## src/rtl/stream_fifo_pkg.sv

```systemverilog
// stream_pkg: shared defaults, level-width helper and word type for the acquisition stream blocks.
package stream_pkg;
  localparam int DEFAULT_DATA_WIDTH = 32;
  localparam int DEFAULT_DEPTH = 16;
  typedef logic [DEFAULT_DATA_WIDTH-1:0] word_t;
  function automatic int lvl_w(input int depth);
    return $clog2(depth) + 1;
  endfunction
endpackage

```

## src/rtl/stream_fifo_mem.sv

```systemverilog
// stream_fifo_mem: DEPTH x DATA_WIDTH simple dual-port storage, one write port, synchronous read, no reset.
module stream_fifo_mem
  import stream_pkg::*;
#(
  parameter int DATA_WIDTH = DEFAULT_DATA_WIDTH,
  parameter int DEPTH = DEFAULT_DEPTH,
  localparam int AW = $clog2(DEPTH)
) (
  input  logic                  clk,
  input  logic                  we_i,
  input  logic [AW-1:0]         waddr_i,
  input  logic [DATA_WIDTH-1:0] wdata_i,
  input  logic                  re_i,
  input  logic [AW-1:0]         raddr_i,
  output logic [DATA_WIDTH-1:0] rdata_o
);
  logic [DATA_WIDTH-1:0] mem_q [DEPTH];
  always_ff @(posedge clk) begin
    if (we_i) mem_q[waddr_i] <= wdata_i;
    if (re_i) rdata_o <= mem_q[raddr_i];
  end
endmodule

```

## src/rtl/stream_fifo.sv

```systemverilog
// stream_fifo: show-ahead synchronous FIFO with level status, flush and sticky underflow.
// Define STREAM_FIFO_PEAK_LEVEL_EN to track the peak level since reset or flush.
module stream_fifo
  import stream_pkg::*;
#(
  parameter int DATA_WIDTH = DEFAULT_DATA_WIDTH,
  parameter int DEPTH = DEFAULT_DEPTH,
  parameter int AFULL_THRESH = 12,
  localparam int LVL_W = lvl_w(DEPTH)
) (
  input  logic                  clk,
  input  logic                  rst,
  input  logic                  flush,
  input  logic [DATA_WIDTH-1:0] data_in,
  input  logic                  data_in_valid,
  output logic                  data_in_ready,
  output logic [DATA_WIDTH-1:0] data_out,
  output logic                  data_out_valid,
  input  logic                  data_out_read,
  output logic [LVL_W-1:0]      level,
  output logic                  full,
  output logic                  almost_full,
  output logic                  underflow_err,
  output logic [LVL_W-1:0]      peak_level
);
  localparam int AW = $clog2(DEPTH);
  logic [AW-1:0] wptr_q, wptr_d, rptr_q, rptr_d;
  logic [LVL_W-1:0] level_q, level_d;
  logic [DATA_WIDTH-1:0] byp_q, byp_d, mem_rdata;
  logic sel_q, sel_d, err_q, err_d;
  logic push, pop, rd_en, load_byp;
  assign full = level_q == LVL_W'(DEPTH);
  assign almost_full = level_q >= LVL_W'(AFULL_THRESH);
  assign data_in_ready = !full;
  assign data_out_valid = level_q != '0;
  assign level = level_q;
  assign underflow_err = err_q;
  assign push = data_in_valid && data_in_ready && !flush;
  assign pop = data_out_read && data_out_valid && !flush;
  // Every word is written to memory; the head is shown either from the bypass register or the read port.
  assign rd_en = pop && level_q > LVL_W'(1);
  assign load_byp = push && (level_q == '0 || (pop && level_q == LVL_W'(1)));
  assign data_out = sel_q ? byp_q : mem_rdata;
  always_comb begin
    wptr_d = flush ? '0 : wptr_q + AW'(push);
    rptr_d = flush ? '0 : rptr_q + AW'(pop);
    level_d = flush ? '0 : level_q + LVL_W'(push) - LVL_W'(pop);
    sel_d = (flush || load_byp) ? 1'b1 : rd_en ? 1'b0 : sel_q;
    byp_d = flush ? '0 : load_byp ? data_in : byp_q;
    err_d = !flush && (err_q || (data_out_read && !data_out_valid));
  end
  always_ff @(posedge clk or negedge rst) begin
    if (!rst) begin
      wptr_q <= '0;
      rptr_q <= '0;
      level_q <= '0;
      sel_q <= 1'b1;
      byp_q <= '0;
      err_q <= 1'b0;
    end else begin
      wptr_q <= wptr_d;
      rptr_q <= rptr_d;
      level_q <= level_d;
      sel_q <= sel_d;
      byp_q <= byp_d;
      err_q <= err_d;
    end
  end
  stream_fifo_mem #(.DATA_WIDTH(DATA_WIDTH), .DEPTH(DEPTH)) u_mem (
    .clk    (clk),
    .we_i   (push),
    .waddr_i(wptr_q),
    .wdata_i(data_in),
    .re_i   (rd_en),
    .raddr_i(rptr_q + AW'(1)),
    .rdata_o(mem_rdata)
  );
`ifdef STREAM_FIFO_PEAK_LEVEL_EN
  logic [LVL_W-1:0] peak_q, peak_d;
  assign peak_d = flush ? '0 : (level_q > peak_q) ? level_q : peak_q;
  always_ff @(posedge clk or negedge rst) begin
    if (!rst) peak_q <= '0;
    else peak_q <= peak_d;
  end
  assign peak_level = peak_q;
`else
  assign peak_level = '0;
`endif
endmodule

```

## config.mk

```make
export PLATFORM = ihp-sg13g2
export DESIGN_NAME = stream_fifo
export DESIGN_NICKNAME = d
export VERILOG_FILES = /design/src/rtl/stream_fifo_pkg.sv /design/src/rtl/stream_fifo_mem.sv /design/src/rtl/stream_fifo.sv
export SDC_FILE = /design/constraint.sdc
export NUM_CORES = 1
export LEC_CHECK = 0
export ABC_AREA = 1
export BUFFER_PORTS_ARGS = -buffer_cell sg13g2_buf_4
export CAP_MARGIN = 5
export CORE_MARGIN = 20
export CORE_UTILIZATION = 55
export DETAILED_ROUTE_END_ITERATION = 8
export PLACE_DENSITY_LB_ADDON = 0.2
export SETUP_SLACK_MARGIN = 0.4
export SYNTH_ARGS = -nofsm -noshare
export SYNTH_HDL_FRONTEND = slang
export SYNTH_HIERARCHICAL = 1
export SYNTH_SLANG_ARGS = --single-unit
```

## constraint.sdc

```tcl
create_clock -name clk -period 1.8 [get_ports clk]
set_input_delay 0.27 -clock clk [delete_from_list [all_inputs] [get_ports clk]]
set_output_delay 0.27 -clock clk [all_outputs]
set_load 0.01 [all_outputs]
```

## ihp-sg13g2_excerpts/config.mk

```make
# From ihp-sg13g2/config.mk (excerpt)
# A value set with ?= is a default, which the design's own settings replace.
export DONT_USE_CELLS += \
sg13g2_lgcp_1 \
sg13g2_sighold \
sg13g2_slgcp_1 \
sg13g2_dfrbp_2
export MIN_ROUTING_LAYER    ?= Metal2
export MAX_ROUTING_LAYER    ?= Metal5
```

## ihp-sg13g2_excerpts/tech.lef

```lef
# From ihp-sg13g2/lef/sg13g2_tech.lef (excerpt)
LAYER Metal1
  TYPE ROUTING ;
  DIRECTION HORIZONTAL ;
  PITCH 0.42 ;
  WIDTH 0.16 ;
END Metal1
LAYER Metal2
  TYPE ROUTING ;
  DIRECTION VERTICAL ;
  PITCH 0.48 ;
  WIDTH 0.20 ;
END Metal2
LAYER Metal3
  TYPE ROUTING ;
  DIRECTION HORIZONTAL ;
  PITCH 0.42 ;
  WIDTH 0.20 ;
END Metal3
LAYER Metal4
  TYPE ROUTING ;
  DIRECTION VERTICAL ;
  PITCH 0.48 ;
  WIDTH 0.20 ;
END Metal4
LAYER Metal5
  TYPE ROUTING ;
  DIRECTION HORIZONTAL ;
  PITCH 0.42 ;
  WIDTH 0.20 ;
END Metal5
# From ihp-sg13g2/lef/sg13g2_stdcell.lef (excerpt)
SITE CoreSite
  CLASS CORE ;
  SIZE 0.48 BY 3.78 ;
END CoreSite
```

## ihp-sg13g2_excerpts/setRC.tcl

```tcl
# From ihp-sg13g2/setRC.tcl (excerpt)
# kohm/um and pF/um, for estimates until the routed wires are extracted.
set_layer_rc -layer Metal2 -resistance 2.53519E-03 -capacitance 1.69121E-04
set_layer_rc -layer Metal3 -resistance 1.54329E-03 -capacitance 1.82832E-04
set_layer_rc -layer Metal4 -resistance 6.31424E-04 -capacitance 1.66454E-04
set_layer_rc -layer Metal5 -resistance 6.84051E-04 -capacitance 8.57431E-05
set_wire_rc -signal -resistance 2.07259E-03 -capacitance 1.73072E-04
set_wire_rc -clock -resistance 2.48603E-03 -capacitance 1.44812E-04
```

## ihp-sg13g2_excerpts/cells.lib

```liberty
/* Excerpt of the cell library that the flow read, with its values unchanged. It holds, for a
   selection of cell families, the type with the most instances after synthesis of the first run. It
   also covers part of the worst setup path after synthesis of the first run. Some of that path's
   arcs have their delay table, with only the index points near the path's slews and loads.
   Everything else is left out. */
/* ihp-sg13g2/lib/sg13g2_stdcell_typ_1p20V_25C.lib */
library (sg13g2_stdcell_typ_1p20V_25C) {
  delay_model : table_lookup;
  capacitive_load_unit (1,pf);
  leakage_power_unit : "1pW";
  time_unit : "1ns";
  voltage_unit : "1V";
  nom_temperature : 25;
  nom_voltage : 1.2;
  operating_conditions (sg13g2_stdcell_typ_1p20V_25C) {
    process : 1;
    temperature : 25;
    voltage : 1.2;
  }
  lu_table_template (TIMING_DELAY_7x7ds1) {
    variable_1 : input_net_transition;
    variable_2 : total_output_net_capacitance;
  }
  cell (sg13g2_buf_8) {
    area : 23.5872;
    cell_leakage_power : 692.69;
    pin (X) {
      direction : "output";
      function : "A";
      max_capacitance : 2.4;
      timing () {
        related_pin : "A";
        timing_sense : positive_unate;
        timing_type : combinational;
        cell_rise (TIMING_DELAY_7x7ds1) {
          index_1 ("0.0186, 0.0966");
          index_2 ("0.001, 0.1872");
          values ( \
            "0.0558704, 0.128711", \
            "0.0936785, 0.167695" \
          );
        }
      }
    }
    pin (A) {
      direction : "input";
      capacitance : 0.00856578;
    }
  }
  cell (sg13g2_dfrbpq_1) {
    area : 48.9888;
    cell_leakage_power : 510.516;
    pin (Q) {
      direction : "output";
      function : "IQ";
      max_capacitance : 0.3;
      timing () {
        related_pin : "CLK";
        timing_sense : non_unate;
        timing_type : rising_edge;
        cell_fall (TIMING_DELAY_7x7ds1) {
          index_1 ("0.0186, 0.0966");
          index_2 ("0.0234, 0.039");
          values ( \
            "0.209118, 0.243731", \
            "0.246853, 0.281603" \
          );
        }
      }
    }
    pin (CLK) {
      direction : "input";
      capacitance : 0.00276968;
    }
    pin (D) {
      direction : "input";
      capacitance : 0.00141962;
    }
    pin (RESET_B) {
      direction : "input";
      capacitance : 0.00508666;
    }
    ff (IQ,IQN) {
      clear : "RESET_B'";
      clocked_on : "CLK";
      next_state : "D";
    }
  }
  cell (sg13g2_inv_1) {
    area : 5.4432;
    cell_leakage_power : 63.0032;
    pin (Y) {
      direction : "output";
      function : "!(A)";
      max_capacitance : 0.3;
      timing () {
        related_pin : "A";
        timing_sense : negative_unate;
        timing_type : combinational;
        cell_fall (TIMING_DELAY_7x7ds1) {
          index_1 ("0.0186, 0.0966");
          index_2 ("0.001, 0.0234");
          values ( \
            "0.0198838, 0.0721482", \
            "0.0396842, 0.11785" \
          );
        }
      }
    }
    pin (A) {
      direction : "input";
      capacitance : 0.00286745;
    }
  }
  cell (sg13g2_nand2_1) {
    area : 7.2576;
    cell_leakage_power : 81.2456;
    pin (Y) {
      direction : "output";
      function : "!(A*B)";
      max_capacitance : 0.3;
    }
    pin (A) {
      direction : "input";
      capacitance : 0.00288593;
    }
    pin (B) {
      direction : "input";
      capacitance : 0.00297812;
    }
  }
  cell (sg13g2_nand3_1) {
    area : 9.072;
    pin (Y) {
      direction : "output";
      function : "!(A*B*C)";
      max_capacitance : 0.3;
      timing () {
        related_pin : "B";
        timing_sense : negative_unate;
        timing_type : combinational;
        cell_rise (TIMING_DELAY_7x7ds1) {
          index_1 ("0.0186, 0.0966, 0.174");
          index_2 ("0.001, 0.0234");
          values ( \
            "0.0295372, 0.0930953", \
            "0.057047, 0.136423", \
            "0.0721303, 0.171405" \
          );
        }
      }
    }
    pin (A) {
      direction : "input";
      capacitance : 0.00287977;
    }
    pin (B) {
      direction : "input";
      capacitance : 0.00300949;
    }
    pin (C) {
      direction : "input";
      capacitance : 0.00297917;
    }
  }
  cell (sg13g2_nor2_1) {
    area : 7.2576;
    pin (Y) {
      direction : "output";
      function : "!(A+B)";
      max_capacitance : 0.3;
      timing () {
        related_pin : "B";
        timing_sense : negative_unate;
        timing_type : combinational;
        cell_rise (TIMING_DELAY_7x7ds1) {
          index_1 ("0.0966, 0.174, 0.3294");
          index_2 ("0.001, 0.0234, 0.039");
          values ( \
            "0.0583183, 0.203188, 0.293381", \
            "0.0706742, 0.236449, 0.327929", \
            "0.0875366, 0.294866, 0.395804" \
          );
        }
      }
    }
    pin (A) {
      direction : "input";
      capacitance : 0.00304068;
    }
    pin (B) {
      direction : "input";
      capacitance : 0.00291906;
    }
  }
  cell (sg13g2_o21ai_1) {
    area : 9.072;
    cell_leakage_power : 126.64;
    pin (Y) {
      direction : "output";
      function : "!((A1+A2)*B1)";
      max_capacitance : 0.3;
    }
    pin (A1) {
      direction : "input";
      capacitance : 0.00337155;
    }
    pin (A2) {
      direction : "input";
      capacitance : 0.0033406;
    }
    pin (B1) {
      direction : "input";
      capacitance : 0.00320963;
    }
  }
}
```

Word level (Yosys, flattened, before mapping)
Memories as Yosys holds them, arrays and structs flattened. A register that Yosys moved wholly into a read port is not among the register bits.
Index checks and enable logic that the tools add are counted.
Widths: inputs -> output; s select.
- add/sub/neg operators: 5
- magnitude comparators: 2
- equal/unequal tests: 2
- multiplexer cells: 10
- reductions and logical operators: 19
- operators by type and width (kind ; count):
    $mux 32 ; 3
    $logic_and 1x1->1 ; 9
    $add 4x1->4 ; 2
    $mux 4 ; 2
    $add 5x1->5 ; 1
    $eq 5x1->1 const B ; 1
    $eq 5x5->1 const B ; 1
    $ge 5x4->1 const B ; 1
    $gt 5x1->1 const B ; 1
    $logic_not 5->1 ; 1
    $mux 5 ; 1
    $reduce_bool 5->1 ; 1
    $sub 5x1->5 ; 1
    $add 4x1->4 const B ; 1
    $mux 1 ; 4
    $reduce_bool 2->1 ; 2
    $logic_not 1->1 ; 3
    $logic_or 1x1->1 ; 3
- flip-flop bits (word level): 47
- RAM bits: 512
- output and inout bits: 47
- logic and storage cells: 45
- memories: 1
- memory list (memory ; depth ; bits a word ; rd ports ; clocked after memory_dff ; wr ports ; RTL line ; RTL):
    u_mem.mem_q ; 16 ; 32 ; 1 ; 1 ; 1 ; stream_fifo_mem.sv:17 ; logic [DATA_WIDTH-1:0] mem_q [DEPTH];

Logic depth before layout (Yosys ltp)
Gate-level depths: netlist of the first run.
- depth in word-level cells: 8
- depth in mapped cells: 14
- depth with buffers taken out: 12

Cells and area by module
The synthesis of the first run kept the hierarchy.
- by module, submodules not included (module ; times used ; cells an instance ; area an instance (um2) ; seq. area each (um2)):
    stream_fifo_mem ; 1 ; 3217 ; 51260.4 ; 26649.9
    stream_fifo ; 1 ; 316 ; 4561.4 ; 2302.5

Worst setup path before layout of the first run
No wires, ideal clock.
- path kind: register -> register
- start: reg level_q[1] (netlist: level[1])
- end: mem u_mem/mem_q[1][23] (netlist name)
- library setup time: 0.128 ns
- arrival: 1.183 ns
- path slack: 0.488 ns
- stages on the path, launching flop included: 12
- period minus slack after synthesis: 1.312 ns
- path through: dfrbpq_1 > nor2_1 > nand3_1 > nand3_1 > inv_1 > nand3_1 > buf_2 > nand2b_1 > buf_4 > buf_8 > nand2_1 > o21ai_1
- cells in the longest elaborated chain, start to end: 6
- ends and longest elaborated chain (what ; RTL line ; RTL):
    from (decl) ; stream_fifo.sv:28 ; logic [LVL_W-1:0] level_q, level_d;
    from (signal assigned) ; stream_fifo.sv:63 ; level_q <= level_d;
    $eq 5x5->1 ; stream_fifo.sv:32 ; assign full = level_q == LVL_W'(DEPTH);
    $logic_not 1->1 ; stream_fifo.sv:34 ; assign data_in_ready = !full;
    named net data_in_ready ; stream_fifo.sv:16 ; output logic data_in_ready,
    $logic_and 1x1->1 (2 in series) ; stream_fifo.sv:38 ; assign push = data_in_valid && data_in_ready && !flush;
    named net push ; stream_fifo.sv:31 ; logic push, pop, rd_en, load_byp;
    $mux 1 ; stream_fifo_mem.sv:19 ; if (we_i) mem_q[waddr_i] <= wdata_i;
    $mux 1 (implied by the code) ; stream_fifo_mem.sv:19 ;
    to (decl) ; stream_fifo_mem.sv:17 ;
The timed path passes the listed nets, and every way through them passes these cells.

Worst setup path in the final report of the first run
- start: reg rptr_q[0]
- end: reg u_mem.rdata_o[18], read port of u_mem.mem_q
- cells in the longest elaborated chain, start to end: 1
- ends and longest elaborated chain (what ; RTL line ; RTL):
    from (decl) ; stream_fifo.sv:27 ; logic [AW-1:0] wptr_q, wptr_d, rptr_q, rptr_d;
    from (signal assigned) ; stream_fifo.sv:62 ; rptr_q <= rptr_d;
    $add 4x1->4 ; stream_fifo.sv:75 ; .raddr_i(rptr_q + AW'(1)),
    to (decl) ; stream_fifo_mem.sv:15 ; output logic [DATA_WIDTH-1:0] rdata_o
No other way between the ends.
A chain may end at the register's enable or synchronous reset.

Use of the excerpt's cells after synthesis of the first run
- instances and area (cell type ; count ; area of all instances (um2)):
    nand2_1 ; 1102 ; 7997.9
    dfrbpq_1 ; 591 ; 28952.4
    o21ai_1 ; 530 ; 4808.2
    nand3_1 ; 321 ; 2912.1
    inv_1 ; 236 ; 1284.6
    buf_8 ; 115 ; 2712.5
    nor2_1 ; 100 ; 725.8
    other types (25) ; 538 ; 6428.4
    all cells ; 3533 ; 55821.8

Cell delays on the worst setup path before layout of the first run
No wires, ideal clock.
- path kind: register -> register
- launch clock arrival: 0.0000 ns
- arc by arc (cell type ; pins ; edges ; input slew (ns) ; output load (pF) ; arc delay (ns)):
    dfrbpq_1 ; CLK -> Q ; rise -> fall ; 0.0000 ; 0.0334 ; 0.2224
    nor2_1 ; B -> Y ; fall -> rise ; 0.1086 ; 0.0031 ; 0.0742
    nand3_1 ; B -> Y ; rise -> fall ; 0.0616 ; 0.0212 ; 0.1936
    nand3_1 ; A -> Y ; fall -> rise ; 0.1954 ; 0.0088 ; 0.1014
    inv_1 ; A -> Y ; rise -> fall ; 0.0818 ; 0.0139 ; 0.0780
    nand3_1 ; B -> Y ; fall -> rise ; 0.0590 ; 0.0027 ; 0.0491
    buf_2 ; A -> X ; rise -> rise ; 0.0359 ; 0.0168 ; 0.0886
    nand2b_1 ; A_N -> Y ; rise -> rise ; 0.0462 ; 0.0039 ; 0.0723
    buf_4 ; A -> X ; rise -> rise ; 0.0358 ; 0.0640 ; 0.1317
    buf_8 ; A -> X ; rise -> rise ; 0.0792 ; 0.0305 ; 0.0969
    nand2_1 ; A -> Y ; rise -> fall ; 0.0312 ; 0.0031 ; 0.0430
    o21ai_1 ; B1 -> Y ; fall -> rise ; 0.0328 ; 0.0014 ; 0.0320
- arrival: 1.1833 ns
- data required time: 1.6717 ns
- path slack: 0.4884 ns

==> flow_summary.toml, run 1 <==
[synth]
synth_cells = 3533
synth_top_area_share_pct = 51.9
yosysSeqAreaShare_pct = 51.9
ys_seq_elements = 591
synth-main-ff-cell = "dfrbpq_1"
yosysWarnings = 4
synth.avg_cell_area_sq_um = 15.8
synth_area_leaders = "dfrbpq_1 52%, nand2_1 14%, o21ai_1 8.6%"
yosysTopAreaCell = "dfrbpq_1"
synth_cell_types = 32
synth_area_sq_mm = 0.0558

[placement]
portBuffers = 78
dp_slack_ps = 61.9
dpl.hpwl_microns = 87000
routabilityCongestion = 0.458

[routing]
totalWireLength_microns = 138000
drtIter0Drc = 2065
wl_per_cell_microns = 29.6
metal2_length_microns = 68600
viasPerCell = 5.96
drc = 0
vias = 27738
dr_wl_metal4_microns = 9960
ant_nets = 0
route.metal3.wl_microns = 59000
firstDrtPassIters = 7

[clocking]
insertion_delay_ps = 350
cts_buffers = 91
cts-root-buf = "buf_16"
cts.htree.levels = 4
clkSinkCount = 591
clockBufferDepth = 3
cts_tree = "built"
clkTransAtPathRegs_ps = 30
holdBufCountCts = 0

[floorplanning]
rows = 83
die_w_microns = 359
io_pins = 84
core_sq_mm = 0.0998
fp.dieH_microns = 359
tap_cells = 0
dieArea_sq_mm = 0.129
initial_core_util_pct = 55.9

[grt]
grt-ovfl-total = 0
grt_max_degree = 17
antenna_found_initial = 0
grtUsageTotal_pct = 11.8
grt_pass1_vias = 25036
grt_pass1_wl_microns = 178000

[timing]
hold_ws_ps = 101
drv_fanout = 1
finalSetupTns_ps = 0
min_period_over_period_pct = 92.3
final.setup_skew_ps = 20.3
worst_slack_ps = 139
drv_slew = 0
slew_headroom_pct = 86.8
fin_crit_ps = 1660
rsz0062_at_grt = "true"
finalHoldViolations = 0
fmax_mhz = 602
setup_viol = 0
worst_pin_slew_ps = 332

[worst_setup_path]
cp-startpoint = "rptr_q[0]"
start_kind = "flop"
cp.arrival_ps = 1890
critical_path.endpoint_type = "flop"
crit-reg2reg-capture = "u_mem/rdata_o[18]"
worst_ep_required_time_ps = 2030
worstReg2RegStart = "rptr_q[0]"
crit_type = "flop to flop"
r2r_cells = 15
path_max_fanout = 7
timing.reg2reg.setup_slack_ps = 140

[layout]
synthToLayoutAreaGrowth_pct = 36.9
final_cell_mix = "877 x nand2_1, 583 x dfrbpq_1, 544 x tiehi"
layout_commonest_cell = "nand2_1"
n_antenna_cell = 0
nNetsFinal = 4687
drive_gt1_share_pct = 23.0

[min_path]
holdCritStartpoint = "flush"
hold_end = "underflow_err"
holdPathStages = 2
hold_path.class = "primary input to flop"

[flow_run]
cap_violations = 0

[power_and_ir_drop]
peakVddDrop_uv = 15500
leakage_nw = 2260
pwr_density_cell_mw_per_mm2 = 510
total_power_mw = 39.0

[run_status]
violations = "max-fanout violations"
status = "finished, violations left"
stage by stage:
step           util [%]  std cells  cell area, sq um
2_1_floorplan         -       4080             59800
3_3_place_gp       59.9       4354             59800
6_report           76.6       4655             76400
4_1_cts            67.6       4515             67500
5_1_grt            76.6       4655             76400
3_5_place_dp       59.9       4354             59800
cells by family after synthesis:
kind of cell              count (synthesis)  synth area share, %
xor gates and xnor gates                  6                0.156
other                                     2               0.0260
DFF                                     591                 51.9
AOI/OAI and AO/OA                       642                 10.4
and+or+nand+nor                        1752                 24.9
muxes                                    10                0.325
buffers and inverters                   530                 12.2
report_power, final:
part           internal [mW]  switching (mW)
Combinational           2.95            3.58
Sequential              19.9           0.686
Clock                   7.82            4.07
Total                   30.7            8.34
cell type report:
cell class / instances / area, sq um
sequential: 591 / 29000
fill: 3646 / 23400
multi-input combinational: 2410 / 21200
timing repair buffer: 764 / 16500
clock buffer: 97 / 4400
tie: 549 / 3980
inverter: 243 / 1410
clock inverter: 1 / 5.44
per-layer routing:
metal	part of all wire, %	global-route usage [%]	vias up
Metal5	0.17	0	-
Metal4	7.2	0.231	18
Metal3	43	20.1	1356
Metal2	50	27.6	12859
Metal1	-	-	13505
registers in the layout (all words and copies together) (netlist names):
register,flops
u_mem/rdata_o,32
level,5
rptr_q,4
wptr_q,4
u_mem/mem_q,512
underflow_err,1
sel_q,1
byp_q,32
worst max path at each step:
| stage | to | slack [ps] | cells past startpoint |
|---|---|---|---|
| floorplan | u_mem/mem_q[1][23] | 490 | 11 |
| global placement | u_mem/mem_q[13][3] | 110 | 11 |
| detailed placement | u_mem/mem_q[13][15] | 60 | 11 |
| CTS | u_mem/rdata_o[17] | 310 | 13 |
| global route | u_mem/mem_q[8][17] | 60 | 12 |
| finish | u_mem/rdata_o[18] | 140 | 15 |
cells in the mapped netlist (8+ instances only):
| master | number |
|---|---|
| dfrbpq_1 | 591 |
| nor2_1 | 100 |
| mux2_1 | 10 |
| buf_4 | 64 |
| buf_2 | 23 |
| o21ai_1 | 530 |
| nand3_1 | 321 |
| buf_1 | 59 |
| nand2_2 | 75 |
| nand2b_1 | 93 |
| nand2_1 | 1102 |
| nor3_1 | 10 |
| inv_1 | 236 |
| a21oi_1 | 112 |
| buf_16 | 26 |
| nand3b_1 | 8 |
| buf_8 | 115 |
| nor2_2 | 8 |
| nor2b_1 | 27 |
worst max-delay path, cell delays in order, from the launching register on:
cell and delay [ps]:
dfrbpq_2 200, nand2_2 70, xnor2_1 150, buf_8 180, inv_16 70, buf_16 80
buf_16 80, buf_16 80, nand2_2 30, nand3_1 180, nand2_1 110, nand2_1 70
nand3_1 70, nand2_2 80, nand2_2 50, nand2_2 40
what timing repair did:
action | in CTS | in global routing
gates resized for setup | 414 | 892
setup buffers | 63 | 140
endpoints found under the setup margin | 577 | 593
pin swaps | 60 | 144
No activity file was read; power rests on OpenSTA's default activity.
==> run 2, diff against run 1 <==
clock period = 1.5 ns   (was 1.8 ns; I/O delays follow)
==> run 2 against run 1 <==
The run ends with max-fanout violations, negative setup slack unresolved. Worst setup slack got worse by 250 ps. Clock skew barely moved. Clock-buffer cell count is the same. Sequential share of layout area increased by 0.80 points. Register-to-register slack got worse by 250 ps. First-iteration DRC count decreased by 16%. Critical path depth up 3.
==> flow_summary.toml, run 2 (synthesis gave the netlist of run 1 again) <==
[timing]
min_period_over_period_pct = 107
slew_headroom_pct = 88.6
worst_pin_slew_ps = 286
finalHoldViolations = 0
drv_fanout = 1
final.setup_skew_ps = 20.0
setup_viol = 39
worst_slack_ps = -107
fin_crit_ps = 1610
drv_slew = 0
hold_ws_ps = 61.8
rsz0062_at_grt = "true"
fmax_mhz = 622
finalSetupTns_ps = -1220

[layout]
largest-register = "u_mem/mem_q"
layoutNonFillerInstCount = 4649
fill_cells = 3994
n_antenna_cell = 0
largest_reg_flops = 512
nNetsFinal = 4681
reg_top3 = "u_mem/mem_q (512), byp_q (32), u_mem/rdata_o (32)"
layout_commonest_cell = "nand2_1"
drive_gt1_share_pct = 23.5
final_cell_mix = "853 x nand2_1, 583 x dfrbpq_1, 544 x tiehi"
synthToLayoutAreaGrowth_pct = 34.1
fin_util_pct = 75.0
final_cell_area_sq_mm = 0.0749

[clocking]
cts-root-buf = "buf_16"
cts_buffers = 91
clockBufferDepth = 3
insertion_delay_ps = 350
cts_tree = "built"
clkTransAtPathRegs_ps = 20
clkSinkCount = 591
cts.htree.levels = 4

[grt]
grt_pass1_vias = 25432
grt_max_degree = 17
grt_pass1_wl_microns = 181000
grt-ovfl-total = 0
grtUsageTotal_pct = 12.0
antenna_found_initial = 0

[routing]
viasPerCell = 5.76
wl_per_cell_microns = 27.9
metal2_length_microns = 66000
route.metal3.wl_microns = 56900
firstDrtPassIters = 5
totalWireLength_microns = 130000
top_layer = "Metal5"
dr_wl_metal4_microns = 6840
ant_nets = 0
drtIter0Drc = 1741
drc = 0
vias = 26790

[worst_setup_path]
crit_type = "flop to flop"
cp_slowest_stage_delay_ps = 210
path_max_fanout = 3
critical_path.endpoint_type = "flop"
timing.reg2reg.setup_slack_ps = -110
crit-reg2reg-capture = "rptr_q[2]"
start_kind = "flop"
cp.arrival_ps = 1810
crit_path_frequent_cell = "buf_1"
worstReg2RegStart = "rptr_q[0]"
r2r_cells = 18
critPathTopFamily = "buffers and inverters"
worst_ep_required_time_ps = 1710
cp_num_buf_inv = 14
crit_chain = "nand2_2, buf_2, buf_1, buf_1, buf_1, buf_1, buf_1, buf_1, buf_1, buf_1, buf_1, buf_2, buf_1, buf_1, buf_1, nor2_2, nor2_1, nor3_2"
crit_slowest_cell = "dfrbpq_2"

[placement]
dp_cells = 4390
portBuffers = 78
dpl.hpwl_microns = 87600
dp_slack_ps = -187
dpl_cell_area_sq_mm = 0.0620
routabilityCongestion = 0.455

[floorplanning]
core_sq_mm = 0.0998
die_w_microns = 359
dieArea_sq_mm = 0.129
tap_cells = 0
initial_core_util_pct = 55.9
io_pins = 84
fp.dieH_microns = 359
rows = 83

[min_path]
holdPathStages = 3
hold_end = "u_mem/mem_q[5][16]"
hold_path.class = "primary input to flop"
holdCritStartpoint = "data_in[16]"

[run_status]
violations = "max-fanout violations, negative setup slack"
status = "finished, violations left"

[power_and_ir_drop]
peakVddDrop_uv = 21300
total_power_mw = 46.4
leakage_nw = 2280
pwr_density_cell_mw_per_mm2 = 619

[flow_run]
cap_violations = 0
## run 2: cell type report
| class | instances | area, sq um | area share (%) |
|---|---|---|---|
| clock inverter | 1 | 5.44 | 0.00727 |
| timing repair buffer | 758 | 14700 | 19.6 |
| multi-input combinational | 2410 | 21400 | 28.6 |
| clock buffer | 97 | 4400 | 5.88 |
| sequential | 591 | 29000 | 38.7 |
| inverter | 243 | 1400 | 1.87 |
| tie | 549 | 3980 | 5.32 |
## run 2: metal layers
metal   track usage (%)  up-vias
Metal4            0.165        6
Metal2             28.5    12269
Metal5                0        -
Metal1                -    13504
Metal3             20.3     1011
## run 2: repair_timing
| action | CTS | global route |
|---|---|---|
| setup buffers | 75 | 68 |
| pin swaps | 90 | 77 |
| setup endpoints to repair | 623 | 628 |
| resized for setup | 419 | 382 |
| hold endpoints to repair | 5 | 26 |
| hold buffers | 4 | 14 |
## run 2: worst max path at each step
stage                   start                end  slack (ps)  cells past startpoint
finish              rptr_q[0]          rptr_q[2]        -110                     18
global route         level[2]  u_mem/mem_q[5][9]        -240                     12
CTS                 rptr_q[0]   u_mem/rdata_o[3]          50                     15
detailed placement  rptr_q[0]  u_mem/rdata_o[16]        -190                     15
global placement    rptr_q[1]  u_mem/rdata_o[23]        -120                     10
floorplan            level[1]           level[4]         260                     12
## run 2: worst min-delay path: stages
cell and delay [ps]:
buf_4 70, nand2_2 40, o21ai_1 30
## run 2: power breakdown
part           switching (mW)  internal [mW]
Clock                    4.88           9.39
Sequential              0.816           23.9
Combinational            4.10           3.30
==> run 3, diff against run 2 <==
BUFFER_PORTS_ARGS = -buffer_cell sg13g2_buf_2   (was -buffer_cell sg13g2_buf_4)
==> run 3 against run 2 <==
The flow still finishes with violations (max-fanout violations, negative setup slack). First-iteration DRC count up 1.4%. Design area increased by 0.65%. Flip-flop and latch count unchanged. Worst hold slack improved by 12 ps. Wire length is 1.8% higher. Highest routed layer unchanged. Clock skew decreased by 12 ps. Global-route usage grew 0.14 points.
==> flow_summary.toml, run 3 (synthesis gave the netlist of run 1 again) <==
[timing]
drv_fanout = 1
slew_headroom_pct = 88.8
fmax_mhz = 591
fin_crit_ps = 1690
setup_viol = 345
final.setup_skew_ps = 7.79
worst_pin_slew_ps = 280
hold_ws_ps = 74.2
min_period_over_period_pct = 113
worst_slack_ps = -193
finalSetupTns_ps = -16490
finalHoldViolations = 0
rsz0062_at_grt = "true"
drv_slew = 0

[grt]
grt_pass1_vias = 25810
grt_pass1_wl_microns = 183000
grt-ovfl-total = 0
grtUsagemetal4_pct = 0.241
grt_util_metal3_pct = 20.6
metal2_usage_pct = 28.6
antenna_found_initial = 0
grtUsageTotal_pct = 12.2
grt_max_degree = 17
gr-max-usage-layer = "Metal2"

[clocking]
cts.htree.levels = 4
holdBufCountCts = 0
insertion_delay_ps = 340
cts-root-buf = "buf_16"
clockBufferDepth = 3
cts_tree = "built"
clkTransAtPathRegs_ps = 30
clkSinkCount = 591
cts_buffers = 91

[worst_setup_path]
critPathCapture = "u_mem/mem_q[11][20]"
r2r_cells = 12
cp_num_cells = 12
worst_ep_required_time_ps = 1660
crit_chain = "nor2_2, buf_1, nand3_1, nand3_1, inv_2, buf_1, and3_2, nand2_2, buf_8, buf_8, buf_4, o21ai_1"
critical_path.endpoint_type = "flop"
crit-reg2reg-capture = "u_mem/mem_q[11][20]"
cp.arrival_ps = 1860
timing.reg2reg.setup_slack_ps = -190
worstReg2RegStart = "level[2]"
start_kind = "flop"
crit_slowest_cell = "dfrbpq_2"
path_max_fanout = 6
critPathTopFamily = "buffers and inverters"
cp-startpoint = "level[2]"
cp_num_buf_inv = 6
cp_slowest_stage_delay_ps = 190
crit_type = "flop to flop"

[floorplanning]
tap_cells = 0
die_w_microns = 359
fp.dieH_microns = 359
core_sq_mm = 0.0998
rows = 83
io_pins = 84
initial_core_util_pct = 55.9
dieArea_sq_mm = 0.129

[layout]
layout_commonest_cell = "nand2_1"
nNetsFinal = 4623
largest-register = "u_mem/mem_q"
reg_top3 = "u_mem/mem_q (512), byp_q (32), u_mem/rdata_o (32)"
largest_reg_flops = 512
final_cell_mix = "785 x nand2_1, 583 x dfrbpq_1, 544 x tiehi"
synthToLayoutAreaGrowth_pct = 35.0
drive_gt1_share_pct = 25.0
fill_cells = 3899
n_antenna_cell = 0

[power_and_ir_drop]
clockPowerShare_pct = 30.9
netSwitchingPower_mw = 9.92
total_power_mw = 46.4
seqPwrFrac_pct = 53.4
leakage_nw = 2270
pwr-share-comb_pct = 15.7
p_int_mw = 36.5
peakVddDrop_uv = 44100
power_switching_share_pct = 21.4
pwr_density_cell_mw_per_mm2 = 616

[routing]
wl_per_cell_microns = 28.8
ant_nets = 0
vias = 26824
drtIter0Drc = 1766
firstDrtPassIters = 5
viasPerCell = 5.84
totalWireLength_microns = 132000
drc = 0

[placement]
portBuffers = 78
routabilityCongestion = 0.458
dp_slack_ps = -136
dpl.hpwl_microns = 87700

[run_status]
status = "finished, violations left"
violations = "max-fanout violations, negative setup slack"

[min_path]
holdPathStages = 3
holdCritStartpoint = "data_in[11]"
hold_path.class = "primary input to flop"

[flow_run]
cap_violations = 0
[run 3: cell count changes in the layout (fill, tap and decap cells not counted), sizes merged]
cell | before | now
dlygate4sd3 | 18 | 0
buf | 837 | 797
[run 3: worst min path at each step]
stage,to,slack [ps]
floorplan,u_mem/mem_q[0][10],260
global placement,u_mem/mem_q[1][20],270
detailed placement,u_mem/mem_q[0][6],280
CTS,u_mem/mem_q[9][1],20
global route,byp_q[11],10
finish,u_mem/mem_q[5][11],70
[run 3: timing repair]
item	in CTS	in global routing
setup buffers	79	48
endpoints found under the setup margin	619	626
gates resized for setup	394	514
pin swaps	73	127
[run 3: final cells by class]
class	instances	area, sq um	share of cell area [%]
sequential	591	29000	38.4
multi-input combinational	2410	21600	28.7
timing repair buffer	700	15000	19.9
clock buffer	97	4400	5.84
tie	549	3980	5.29
inverter	243	1400	1.86
clock inverter	1	5.44	0.00722
[run 3: power groups by stage]
stage          Combinational, mW  Clock [mW]  Sequential (mW)
6_report                    7.28        14.3             24.8
3_3_place_gp                6.05           0             24.8
3_5_place_dp                6.17           0             24.9
2_1_floorplan               4.61           0             24.5
4_1_cts                     6.55        14.3             24.7
5_1_grt                     7.94        14.9             24.9
[run 3: routing by layer]
metal / vias to the layer above / wire length [microns]
Metal1: 13365 / -
Metal2: 12385 / 65900
Metal3: 1066 / 58200
Metal4: 8 / 7820
Metal5: - / 81
[run 3: through the flow]
| step | utilization (%) | instance area [sq um] | std cells |
|---|---|---|---|
| floorplan | - | 61900 | 4080 |
| global placement | 61.5 | 61400 | 4365 |
| detailed placement | 61.5 | 61400 | 4366 |
| CTS | 70.3 | 70200 | 4543 |
| global route | 75.5 | 75300 | 4591 |
| finish | 75.5 | 75300 | 4591 |
[run 3: worst reg2reg max path, delay by kind of cell (launching register included)]
kind / cells / stage delay [ps]
buffers and inverters: 6 / 580
AND/OR/NAND/NOR: 5 / 550
AO/OA/AOI/OAI: 1 / 200
flip-flops: 1 / 190
